**config.mk**
```make
export PLATFORM = asap7
export DESIGN_NAME = matrix_scan
export DESIGN_NICKNAME = d
export VERILOG_FILES = /design/src/rtl/matrix_scan.sv
export SDC_FILE = /design/constraint.sdc
export NUM_CORES = 1
export LEC_CHECK = 0
export ABC_AREA = 1
export BUFFER_PORTS_ARGS = -buffer_cell BUFx2_ASAP7_75t_R
export CAP_MARGIN = 20
export CELL_PAD_IN_SITES_DETAIL_PLACEMENT = 0
export CELL_PAD_IN_SITES_GLOBAL_PLACEMENT = 1
export CORE_ASPECT_RATIO = 0.6
export CORE_UTILIZATION = 42
export CORNER = BC
export DETAILED_ROUTE_END_ITERATION = 7
export MAX_ROUTING_LAYER = M5
export PLACE_DENSITY = 0.77
export SLEW_MARGIN = 30
export SYNTH_ARGS = -nofsm -noshare
export SYNTH_HDL_FRONTEND = slang
export SYNTH_SLANG_ARGS = --single-unit
```
**constraint.sdc**
```tcl
# times in ps, capacitances in fF
create_clock -name clk -period 188 [get_ports clk]
set_input_delay 56.4 -clock clk [delete_from_list [all_inputs] [get_ports clk]]
set_output_delay 56.4 -clock clk [all_outputs]
set_load 1 [all_outputs]
```
**src/rtl/matrix_scan.sv**
```systemverilog
// Row-at-a-time scanner for a 16x16 LED matrix driven by row/column shift registers.
// Optional MATRIX_BRIGHTNESS_EN adds a 2-bit brightness input that trims OEB within DISPLAY.
module matrix_scan #(
  parameter int CLKDIV           = 1,
  parameter int SCREENTIMERWIDTH = 10
) (
  input  logic        clk,
  input  logic        reset_n,
  input  logic        enable,
`ifdef MATRIX_BRIGHTNESS_EN
  input  logic [1:0]  brightness,
`endif
  input  logic [15:0] fb_data,
  output logic [3:0]  fb_addr,
  output logic        fb_rd,
  output logic        RCLK,
  output logic        RSDI,
  output logic        CSDI,
  output logic        CCLK,
  output logic        LE,
  output logic        OEB,
  output logic        frame_done,
  output logic        busy
);

  localparam int              TW       = SCREENTIMERWIDTH;
  localparam logic [3:0]      DIV_LAST = 4'(CLKDIV - 1);
  localparam logic [TW-1:0]   TMR_ONE  = TW'(1);

  typedef enum logic [2:0] {
    S_IDLE,
    S_FETCH,
    S_SHIFT,
    S_LATCH,
    S_DISPLAY
  } state_t;

  state_t          state_q, state_d;
  logic [3:0]      row_q, row_d;
  logic            fcnt_q, fcnt_d;
  logic [3:0]      div_q, div_d;
  logic            phase_q, phase_d;
  logic [3:0]      slot_q, slot_d;
  logic [15:0]     shreg_q, shreg_d;
  logic [TW-1:0]   tmr_q, tmr_d;
  logic            frame_d;
  logic            lit_d;
`ifdef MATRIX_BRIGHTNESS_EN
  logic [1:0]      bright_q, bright_d;
  logic [TW:0]     lim_d;
`endif

  logic [3:0]      fb_addr_d;
  logic            fb_rd_d, rclk_d, rsdi_d, csdi_d, cclk_d, le_d, oeb_d, busy_d;
  logic            in_shift_d;

  always_comb begin
    state_d = state_q;
    row_d   = row_q;
    fcnt_d  = fcnt_q;
    div_d   = div_q;
    phase_d = phase_q;
    slot_d  = slot_q;
    shreg_d = shreg_q;
    tmr_d   = tmr_q;
    frame_d = 1'b0;
`ifdef MATRIX_BRIGHTNESS_EN
    bright_d = bright_q;
`endif
    unique case (state_q)
      S_IDLE: begin
        if (enable) begin
          state_d = S_FETCH;
          fcnt_d  = 1'b0;
        end
      end
      S_FETCH: begin
        if (!fcnt_q) begin
          fcnt_d = 1'b1;
        end else begin
          shreg_d = fb_data;
          state_d = S_SHIFT;
          div_d   = 4'd0;
          phase_d = 1'b0;
          slot_d  = 4'd0;
        end
      end
      S_SHIFT: begin
        // Each bit slot is CLKDIV cycles low then CLKDIV cycles high.
        if (div_q == DIV_LAST) begin
          div_d = 4'd0;
          if (!phase_q) begin
            phase_d = 1'b1;
          end else begin
            phase_d = 1'b0;
            if (slot_q == 4'd15) begin
              state_d = S_LATCH;
            end else begin
              slot_d  = slot_q + 4'd1;
              shreg_d = {shreg_q[14:0], 1'b0};
            end
          end
        end else begin
          div_d = div_q + 4'd1;
        end
      end
      S_LATCH: begin
        if (div_q == DIV_LAST) begin
          state_d = S_DISPLAY;
          div_d   = 4'd0;
          tmr_d   = '0;
`ifdef MATRIX_BRIGHTNESS_EN
          bright_d = brightness;
`endif
        end else begin
          div_d = div_q + 4'd1;
        end
      end
      S_DISPLAY: begin
        // Row advances even when stopping, so a later restart resumes on the next row.
        if (&tmr_q) begin
          row_d   = row_q + 4'd1;
          frame_d = (row_q == 4'd15);
          fcnt_d  = 1'b0;
          state_d = enable ? S_FETCH : S_IDLE;
        end else begin
          tmr_d = tmr_q + TMR_ONE;
        end
      end
      default: state_d = S_IDLE;
    endcase
  end

  // Outputs are decoded from the next state so the registered pins line up with state_q.
  always_comb begin
`ifdef MATRIX_BRIGHTNESS_EN
    lim_d = ({{(TW-1){1'b0}}, bright_d} + {{TW{1'b0}}, 1'b1}) << (TW - 2);
    lit_d = ({1'b0, tmr_d} < lim_d);
`else
    lit_d = 1'b1;
`endif
    in_shift_d = (state_d == S_SHIFT);
    fb_rd_d    = (state_d == S_FETCH) && !fcnt_d;
    fb_addr_d  = (state_d == S_FETCH) ? row_d : 4'd0;
    cclk_d     = in_shift_d && phase_d;
    csdi_d     = in_shift_d && shreg_d[15];
    rclk_d     = in_shift_d && (slot_d == 4'd0) && phase_d;
    rsdi_d     = in_shift_d && (slot_d == 4'd0) && (row_d == 4'd0);
    le_d       = (state_d == S_LATCH);
    oeb_d      = !((state_d == S_DISPLAY) && lit_d);
    busy_d     = (state_d != S_IDLE);
  end

  always_ff @(posedge clk) begin
    if (!reset_n) begin
      state_q    <= S_IDLE;
      row_q      <= 4'd0;
      fcnt_q     <= 1'b0;
      div_q      <= 4'd0;
      phase_q    <= 1'b0;
      slot_q     <= 4'd0;
      tmr_q      <= '0;
`ifdef MATRIX_BRIGHTNESS_EN
      bright_q   <= 2'd0;
`endif
      fb_addr    <= 4'd0;
      fb_rd      <= 1'b0;
      RCLK       <= 1'b0;
      RSDI       <= 1'b0;
      CSDI       <= 1'b0;
      CCLK       <= 1'b0;
      LE         <= 1'b0;
      OEB        <= 1'b1;
      frame_done <= 1'b0;
      busy       <= 1'b0;
    end else begin
      state_q    <= state_d;
      row_q      <= row_d;
      fcnt_q     <= fcnt_d;
      div_q      <= div_d;
      phase_q    <= phase_d;
      slot_q     <= slot_d;
      tmr_q      <= tmr_d;
`ifdef MATRIX_BRIGHTNESS_EN
      bright_q   <= bright_d;
`endif
      fb_addr    <= fb_addr_d;
      fb_rd      <= fb_rd_d;
      RCLK       <= rclk_d;
      RSDI       <= rsdi_d;
      CSDI       <= csdi_d;
      CCLK       <= cclk_d;
      LE         <= le_d;
      OEB        <= oeb_d;
      frame_done <= frame_d;
      busy       <= busy_d;
    end
  end

  // Pixel data needs no reset; it is always reloaded in FETCH before use.
  always_ff @(posedge clk) begin
    shreg_q <= shreg_d;
  end

endmodule
```
==> results.txt, run 1 <==
----------------------------------------------------
[Worst setup path]
  Reg-to-reg critical path startpoint ... state_q[1]
  Critical path's largest stage delay ... 55 ps
  Element type at the critical path start ... register
  Worst-path maximum fanout ... 8
  CP Cell Sequence ... NAND2x1 > NOR3x2 > AOI21x1 > NOR2x2 > BUFx6f > NOR2x1 > AO221x1
  Worst r2r path cells ... 7
  CP Data Required Time ... 226 ps
  Capture instance of the worst register-to-register path ... shreg_q[9]
  Kind of end point of the critical path ... register
  Crit-path slowest cell ... DFFHQNx2
  Class of the most critical setup path ... register to register
  Arrival time worst endpoint ... 228 ps
  Setup slack on the worst flop-to-flop path ... -2 ps

[Drt]
  Violation count after the first detailed-route iteration ... 85
  Antenna violation net count after detailed routing ... 0
  1st-pass router iterations ... 2
  Via-per-instance ratio ... 6.02
  Final wirelength ... 743 um
  Wire per inst ... 1.53 um
  Total via count after detailed routing ... 2,918
  Number of remaining DRC errors ... 0

[Placed design]
  Half-perimeter wire length of the detailed placement result ... 591 um
  Total placed instance area ... 51.3 um2
  Port Buf Inserts ... 31
  Final GP Congestion ... 0.564
  Pre-CTS setup slack ... -8.21 ps

[Finish]
  Final-stage net count ... 447
  Fin area ... 53.4 um2
  Syn-to-layout area delta ... 25.7%
  Share of final-layout standard cells stronger than drive strength 1 ... 0.401
  Commonest cells after routing, fill and taps aside ... INVx1 (59), BUFx3 (57), DFFHQNx1 (49)
  Commonest non-fill, non-tap cell in the layout ... INVx1
  Diode insertion count for antenna repair ... 0

[Clock tree]
  Clock latency on the worst-skew pair ... 45 ps
  CTS tree ... built
  Buffer levels on the longest clock path ... 2
  CTS Root Buffer Type ... BUFx4
  Total number of H-tree levels ... 2
  Clk sinks ... 56
  CTS Hold Bufs ... 0
  TritonCTS Buffers ... 5
  Clock transition at the register clock pins on the worst setup and hold paths after CTS ... 22 ps

[STA]
  Fin crit share ... 1.01
  Setup slack of the critical path after layout ... -2.27 ps
  Post-layout minimum cycle time ... 190 ps
  Setup Viol. Count Final ... 12
  Smallest hold slack ... 23.2 ps
  Clock skew after layout ... 3.18 ps
  Setup_tns ... -13.0 ps
  Worst max-slew margin expressed relative to the limit ... 0.795
  Max-slew violation count ... 0
  Final Hold Vio Count ... 0
  Least-Margin Pin Slew ... 65.5 ps
  RSZ-0062 raised after global routing ... yes
  Fmax achieved ... 5260 MHz

[Logic synthesis]
  Register bit total from synthesis ... 56
  Nets in the synthesized netlist ... 353
  Fraction of synthesis flops using an asynchronous set or reset pin ... 0
  Share of synthesized area occupied by flip-flops and latches ... 0.385
  Warning count from the yosys run ... 1
  Count of cell types in the netlist ... 31
  Average cell area after synthesis ... 0.127 um2
  Post-synthesis instance area ... 42.5 um2
  Area share of the largest cell type after synthesis ... 0.385
  Top FF cell, synth ... DFFHQNx1
  Cell taking the most area after synthesis ... DFFHQNx1
  Mapped Cells ... 334
  Top cells by area, synth ... DFFHQNx1 (38%), NOR2x1 (9.9%), NAND2x1 (7.0%)

[Floorplanning]
  DIE AREA ... 147 um2
  Die W ... 15.0 um
  Chip height ... 9.79 um
  Row count ... 28
  I/O pins ... 32
  Core area ... 97.6 um2
  Initial Util ... 0.435

[GRT]
  Busiest metal layer after global routing ... M2
  M2 GRT Util ... 0.178
  M3 routing resource usage after global routing ... 0.101
  Pin count of the biggest net entering global routing ... 17
  Total global routing overflow ... 0
  Wire length of the first global-routing pass ... 1250 um
  M4 Track Usage GR ... 0.0219
  Number of global-route vias before repair ... 2,800
  Total routing usage reported by global routing ... 0.0842

[Status]
  Outcome ... finished, violations left
  Violated checks ... negative setup slack

[Worst hold path]
  Hold Crit Depth ... 2
  Worst hold path startpoint ... fb_data[0]
  Endpoint of the worst hold path ... shreg_q[0]
  Path type of the worst min-delay path ... primary input to register

[Pwr]
  Pwr per Cell Area ... 21,400 nW/um2
  Total Power ... 1140 uW
  Maximum vdd drop ... 6580 uV
  Leakage power ... 0.0369 uW

[Flow run]
  Count of maximum capacitance violations ... 0

----------------------------------------------------
-- cell usage after synthesis (2+ instances only) --
| library cell | n |
|---|---|
| AND2x2 | 12 |
| AND2x4 | 2 |
| AND3x1 | 12 |
| AO21x1 | 12 |
| AO221x1 | 15 |
| AOI21x1 | 15 |
| BUFx2 | 5 |
| BUFx6f | 4 |
| DFFHQNx1 | 56 |
| INVx1 | 62 |
| INVx2 | 2 |
| INVx3 | 2 |
| NAND2x1 | 34 |
| NAND2x2 | 6 |
| NAND3x1 | 4 |
| NOR2x1 | 48 |
| NOR2x2 | 8 |
| NOR3x1 | 6 |
| NOR3x2 | 2 |
| OA211x2 | 4 |
| OA21x2 | 4 |
| OAI21x1 | 8 |
| OR2x2 | 2 |
| XOR2x2 | 2 |
-- routing by layer --
metal / vias to the layer above / wire, um
M1: 1237 / -
M2: 1546 / 386
M3: 110 / 283
M4: 25 / 46
M5: 0 / 26
M6: 0 / 0
M7: - / 0
-- how the worst max path moves through the flow --
stage / startpoint / cells past startpoint / slack (ps) / end
6_report: state_q[1] / 7 / -2 / shreg_q[9]
4_1_cts: state_q[0] / 8 / -2 / shreg_q[9]
3_5_place_dp: state_q[1] / 9 / -8 / busy
2_1_floorplan: state_q[1] / 7 / -15 / shreg_q[10]
5_1_grt: state_q[1] / 7 / -12 / shreg_q[9]
3_3_place_gp: state_q[2] / 10 / -7 / busy
-- report_power, final --
part,internal (uW),leakage [uW],switching [uW]
Combinational,128,0.0266,110
Clock,149,0.000924,143
Sequential,565,0.00938,48.8
-- stage by stage --
step,std cells,util
finish,485,0.547
global route,485,0.547
CTS,481,0.540
detailed placement,471,0.526
global placement,471,0.526
floorplan,334,-
-- registers in the layout, summed over array words and instances, names as in the netlist --
register	flops
RCLK	1
OEB	1
row_q	4
shreg_q	16
RSDI	1
LE	1
CCLK	1
phase_q	1
CSDI	1
fb_addr	4
frame_done	1
slot_q	4
tmr_q	10
fcnt_q	1
fb_rd	1
div_q	4
state_q	3
busy	1
-- repair_timing --
action,4_1_cts,5_1_grt
setup buffers,2,4
pin swaps,4,12
setup endpoints to repair,28,37
gates cloned,0,0
resized for setup,5,9
-- worst max-delay path: cells and delay by family, from the launching register on --
family | cells | cell delay, ps
simple gates | 4 | 69
flops | 1 | 55
compound gates | 2 | 37
buf+inv | 1 | 19
-- kinds of logic after synthesis --
family / synth area share
buffers and inverters: 0.0944
XOR/XNOR: 0.00755
flip-flops: 0.385
AO/OA/AOI/OAI: 0.168
AND/OR/NAND/NOR: 0.346
-- area by class of cell --
| class | count | area (um2) |
|---|---|---|
| clock buffer | 8 | 1.09 |
| inverter | 67 | 3.12 |
| sequential | 56 | 16.4 |
| timing repair buffer | 96 | 8.38 |
| multi-input combinational | 202 | 22.7 |
| fill | 526 | 44.2 |
| tap | 56 | 1.63 |
Power figures use the tool's default switching activity.
==> run 2: changes to the inputs <==
--- a/config.mk
+++ b/config.mk
@@ -5,7 +5,6 @@
 export SDC_FILE = /design/constraint.sdc
 export NUM_CORES = 1
 export LEC_CHECK = 0
-export ABC_AREA = 1
 export BUFFER_PORTS_ARGS = -buffer_cell BUFx2_ASAP7_75t_R
 export CAP_MARGIN = 20
 export CELL_PAD_IN_SITES_DETAIL_PLACEMENT = 0
==> run 2 against run 1 <==
  * The flow still finishes with violations (negative setup slack)
  * Sequential power hardly changed
  * Count of clock-buffer cells in the layout fell by 1
  * Via count increased by 6.6%
  * Synthesized cell count fell by 9.6%
  * Clock power increased by 2%
  * Global-route usage increased by 0.95 points
  * Total power down 6.7%
  * Worst hold slack improved by 0.51 ps
  * Critical endpoint is now fb_addr[2]
  * Largest cell class unchanged
==> results.txt, run 2 <==
----------------------------------------------------
[Pwr]
  Maximum vdd drop ... 7790 uV (+18%)
  Total Power ... 1070 uW (-6.7%)
  Pwr per Cell Area ... 20,800 nW/um2 (-3.1%)
  Leakage power ... 0.0381 uW (+3.1%)

[Logic synthesis]
  Average cell area after synthesis ... 0.134 um2 (+5.2%)
  Cell taking the most area after synthesis ... DFFHQNx1
  Post-synthesis instance area ... 40.4 um2 (-4.8%)
  Top FF cell, synth ... DFFHQNx1
  Area share of the largest cell type after synthesis ... 0.404 (+0.0196)
  Top cells by area, synth ... DFFHQNx1 (40%), AOI21x1 (6.4%), NAND2x1 (5.0%)
  Nets in the synthesized netlist ... 321 (-9.1%)
  XOR/XNOR share of the synthesized area ... 0.0198 (+0.0123)
  Synthesized-area fraction occupied by adder cells ... 0 (unchanged)
  Fraction of synthesis flops using an asynchronous set or reset pin ... 0 (unchanged)
  Warning count from the yosys run ... 1 (unchanged)
  Share of synthesized area occupied by flip-flops and latches ... 0.404 (+0.0196)
  Largest family of logic cells by synthesized area ... compound AO/OA/AOI/OAI gates
  Top cells by count, synth ... DFFHQNx1 (56), INVx1 (35), NAND2x1 (23)
  Register bit total from synthesis ... 56 (unchanged)
  Cell with the most instances after synthesis ... DFFHQNx1
  Mapped Cells ... 302 (-9.6%)
  Share of the synthesized area in compound gates (AO/OA/AOI/OAI) ... 0.258 (+0.0904)
  Synthesized-area fraction occupied by and/or/nand/nor cells ... 0.248 (-0.0982)
  Count of cell types in the netlist ... 34 (+9.7%)

[Finish]
  Fin area ... 51.4 um2 (-3.7%)
  Syn-to-layout area delta ... 27.2%
  Diode insertion count for antenna repair ... 0 (unchanged)
  Largest register by flop count ... shreg_q
  Share of final-layout standard cells stronger than drive strength 1 ... 0.474 (+0.0726)
  Number of flip-flops in the largest register ... 16 (unchanged)
  Final-stage net count ... 415 (-7.2%)
  Commonest cells after routing, fill and taps aside ... DFFHQNx1 (56), BUFx3 (56), INVx1 (35)
  Core utilization of the finished layout ... 0.560 (+0.0132)
  Area taken by multi-input logic gates ... 21.8 um2 (-4.1%)
  Register Area ... 16.3 um2 (-0.62%)
  Layout filler cell count ... 466 (-11%)
  Largest registers ... shreg_q: 16 flops, tmr_q: 10 flops

[Floorplanning]
  I/O pins ... 32 (unchanged)
  DIE AREA ... 141 um2 (-4.0%)
  Chip height ... 9.60 um (-1.9%)
  Row count ... 27 (-3.6%)
  Core area ... 91.7 um2 (-6.0%)
  Initial Util ... 0.440 (+0.00532)
  Die W ... 14.7 um (-2.1%)

[Clock tree]
  CTS tree ... built
  Clock transition at the register clock pins on the worst setup and hold paths after CTS ... 23 ps (about the same)
  CTS Hold Bufs ... 0 (unchanged)
  Buffer levels on the longest clock path ... 2 (unchanged)
  CTS Root Buffer Type ... BUFx4
  Total number of H-tree levels ... 2 (unchanged)
  Clk sinks ... 56 (unchanged)
  TritonCTS Buffers ... 5 (unchanged)
  Clock latency on the worst-skew pair ... 46 ps (about the same)

[Worst setup path]
  CP Data Required Time ... 227 ps (about the same)
  Worst path buffer plus inverter count ... 0 (-1)
  Crit-path slowest cell ... OR5x2
  Arrival time worst endpoint ... 242 ps (+14 ps)
  Cell family contributing the most delay on the critical path ... simple AND/OR/NAND/NOR gates
  Class of the most critical setup path ... register to register
  Element type at the critical path start ... register
  Most frequent cell on the critical path ... OR4x1
  Kind of end point of the critical path ... register
  Critical path's largest stage delay ... 44 ps (-11 ps)
  Worst-path maximum fanout ... 6 (-2)
  CP Cell Sequence ... OR4x1 > OR5x2 > OR4x1 > XOR2x2 > AND4x2

[Worst hold path]
  Path type of the worst min-delay path ... primary input to register

[STA]
  Post-layout minimum cycle time ... 203 ps (+13.2 ps)
  Worst max-slew margin expressed relative to the limit ... 0.840 (+0.0450)
  Max-slew violation count ... 0 (unchanged)
  Final Hold Vio Count ... 0 (unchanged)
  Setup slack of the critical path after layout ... -15.4 ps (-13.2 ps)
  Least-Margin Pin Slew ... 51.1 ps (-14.4 ps)
  Fin crit share ... 1.08 (+0.0700)
  Clock skew after layout ... 3.23 ps (+0.0492 ps)
  Fmax achieved ... 4920 MHz (-6.5%)
  RSZ-0062 raised after global routing ... yes
  Setup Viol. Count Final ... 15 (+3)

[GRT]
  Total global routing overflow ... 0 (unchanged)
  Wire length of the first global-routing pass ... 1290 um (+3.6%)
  Total routing usage reported by global routing ... 0.0936 (+0.00946)
  Pin count of the biggest net entering global routing ... 18 (+1)
  Number of global-route vias before repair ... 2,776 (-0.86%)

[Drt]
  Number of remaining DRC errors ... 0 (unchanged)
  Violation count after the first detailed-route iteration ... 46 (-46%)
  Via-per-instance ratio ... 6.90 (+15%)
  Final wirelength ... 817 um (+10%)
  1st-pass router iterations ... 2 (unchanged)
  Routed M3 length ... 309 um (+9.2%)
  Wire length on M2 ... 387 um (+0.26%)
  Total via count after detailed routing ... 3,110 (+6.6%)
  Wire per inst ... 1.81 um (+18%)
  Routed length on M4 ... 97 um (+110%)
  Antenna violation net count after detailed routing ... 0 (unchanged)

[Placed design]
  Final GP Congestion ... 0.606 (+7.4%)
  Half-perimeter wire length of the detailed placement result ... 596 um (+0.88%)
  Port Buf Inserts ... 31 (unchanged)
  Total placed instance area ... 48.3 um2 (-5.9%)

[Status]
  Outcome ... finished, violations left
  Violated checks ... negative setup slack

[Flow run]
  Count of maximum capacitance violations ... 0 (unchanged)

----------------------------------------------------
==> run 2: cell types whose count changed after synthesis, moves of 8 or more <==
cell / before / now
NOR2x2: 8 / 0
OA21x2: 4 / 18
OA211x2: 4 / 15
AO221x1: 15 / 2
NOR2x1: 48 / 14
NAND2x1: 34 / 23
AND4x2: 0 / 9
OR3x1: 0 / 9
INVx1: 62 / 35
==> run 2: cell families after synthesis <==
logic type,Yosys count
and+or+nand+nor,102
AOI/OAI and AO/OA,89
DFF,56
buffers and inverters,50
xor gates and xnor gates,5
==> run 2: what timing repair did <==
action	CTS	global route
gates resized for setup	4	9
endpoints found under the setup margin	32	33
hold endpoints to repair	0	0
pin swaps	5	15
setup buffers	9	3
gates cloned	0	2
==> run 2: layer usage <==
metal / part of all wire / global-route usage
M3: 0.38 / 0.114
M2: 0.47 / 0.195
M4: 0.12 / 0.0222
M5: 0.027 / 0.0223
M6: 0 / -
M7: 0 / -
==> run 2: worst paths after layout <==
kind                            slack [ps]  cells after the start         end  startpoint
worst max register to register         -15                      5  fb_addr[2]    tmr_q[1]
worst max-delay path                   -15                      5  fb_addr[2]    tmr_q[1]
worst min-delay path                    24                      2  shreg_q[0]  fb_data[0]
worst min register to register          36                      1  shreg_q[2]  shreg_q[2]
==> run 2: stage by stage <==
step	std cells	hold slack, ps	setup TNS, ps	setup slack [ps]
after floorplan	302	34.1	-618	-37.2
final	451	23.7	-79.5	-15.4
after global routing	451	21.4	-175	-19.3
after global placement	429	35.0	-245	-19.0
after detailed placement	429	35.5	-262	-19.8
after CTS	446	22.5	-64.5	-14.4
==> run 2: area by class of cell <==
class / count / share of cell area
Timing Repair Buffer: 100 / 0.176
Multi-Input combinational cell: 198 / 0.424
Clock inverter: 1 / 0.00199
Clock buffer: 7 / 0.0199
Sequential cell: 56 / 0.318
Tap cell: 54 / 0.0306
Inverter: 35 / 0.0298
==> run 2: power by group <==
part / total (uW) / switching (uW) / internal, uW
combinational: 154 / 70.9 / 83.2
clock: 299 / 153 / 146
sequential: 613 / 46.0 / 567
total: 1070 / 269 / 797
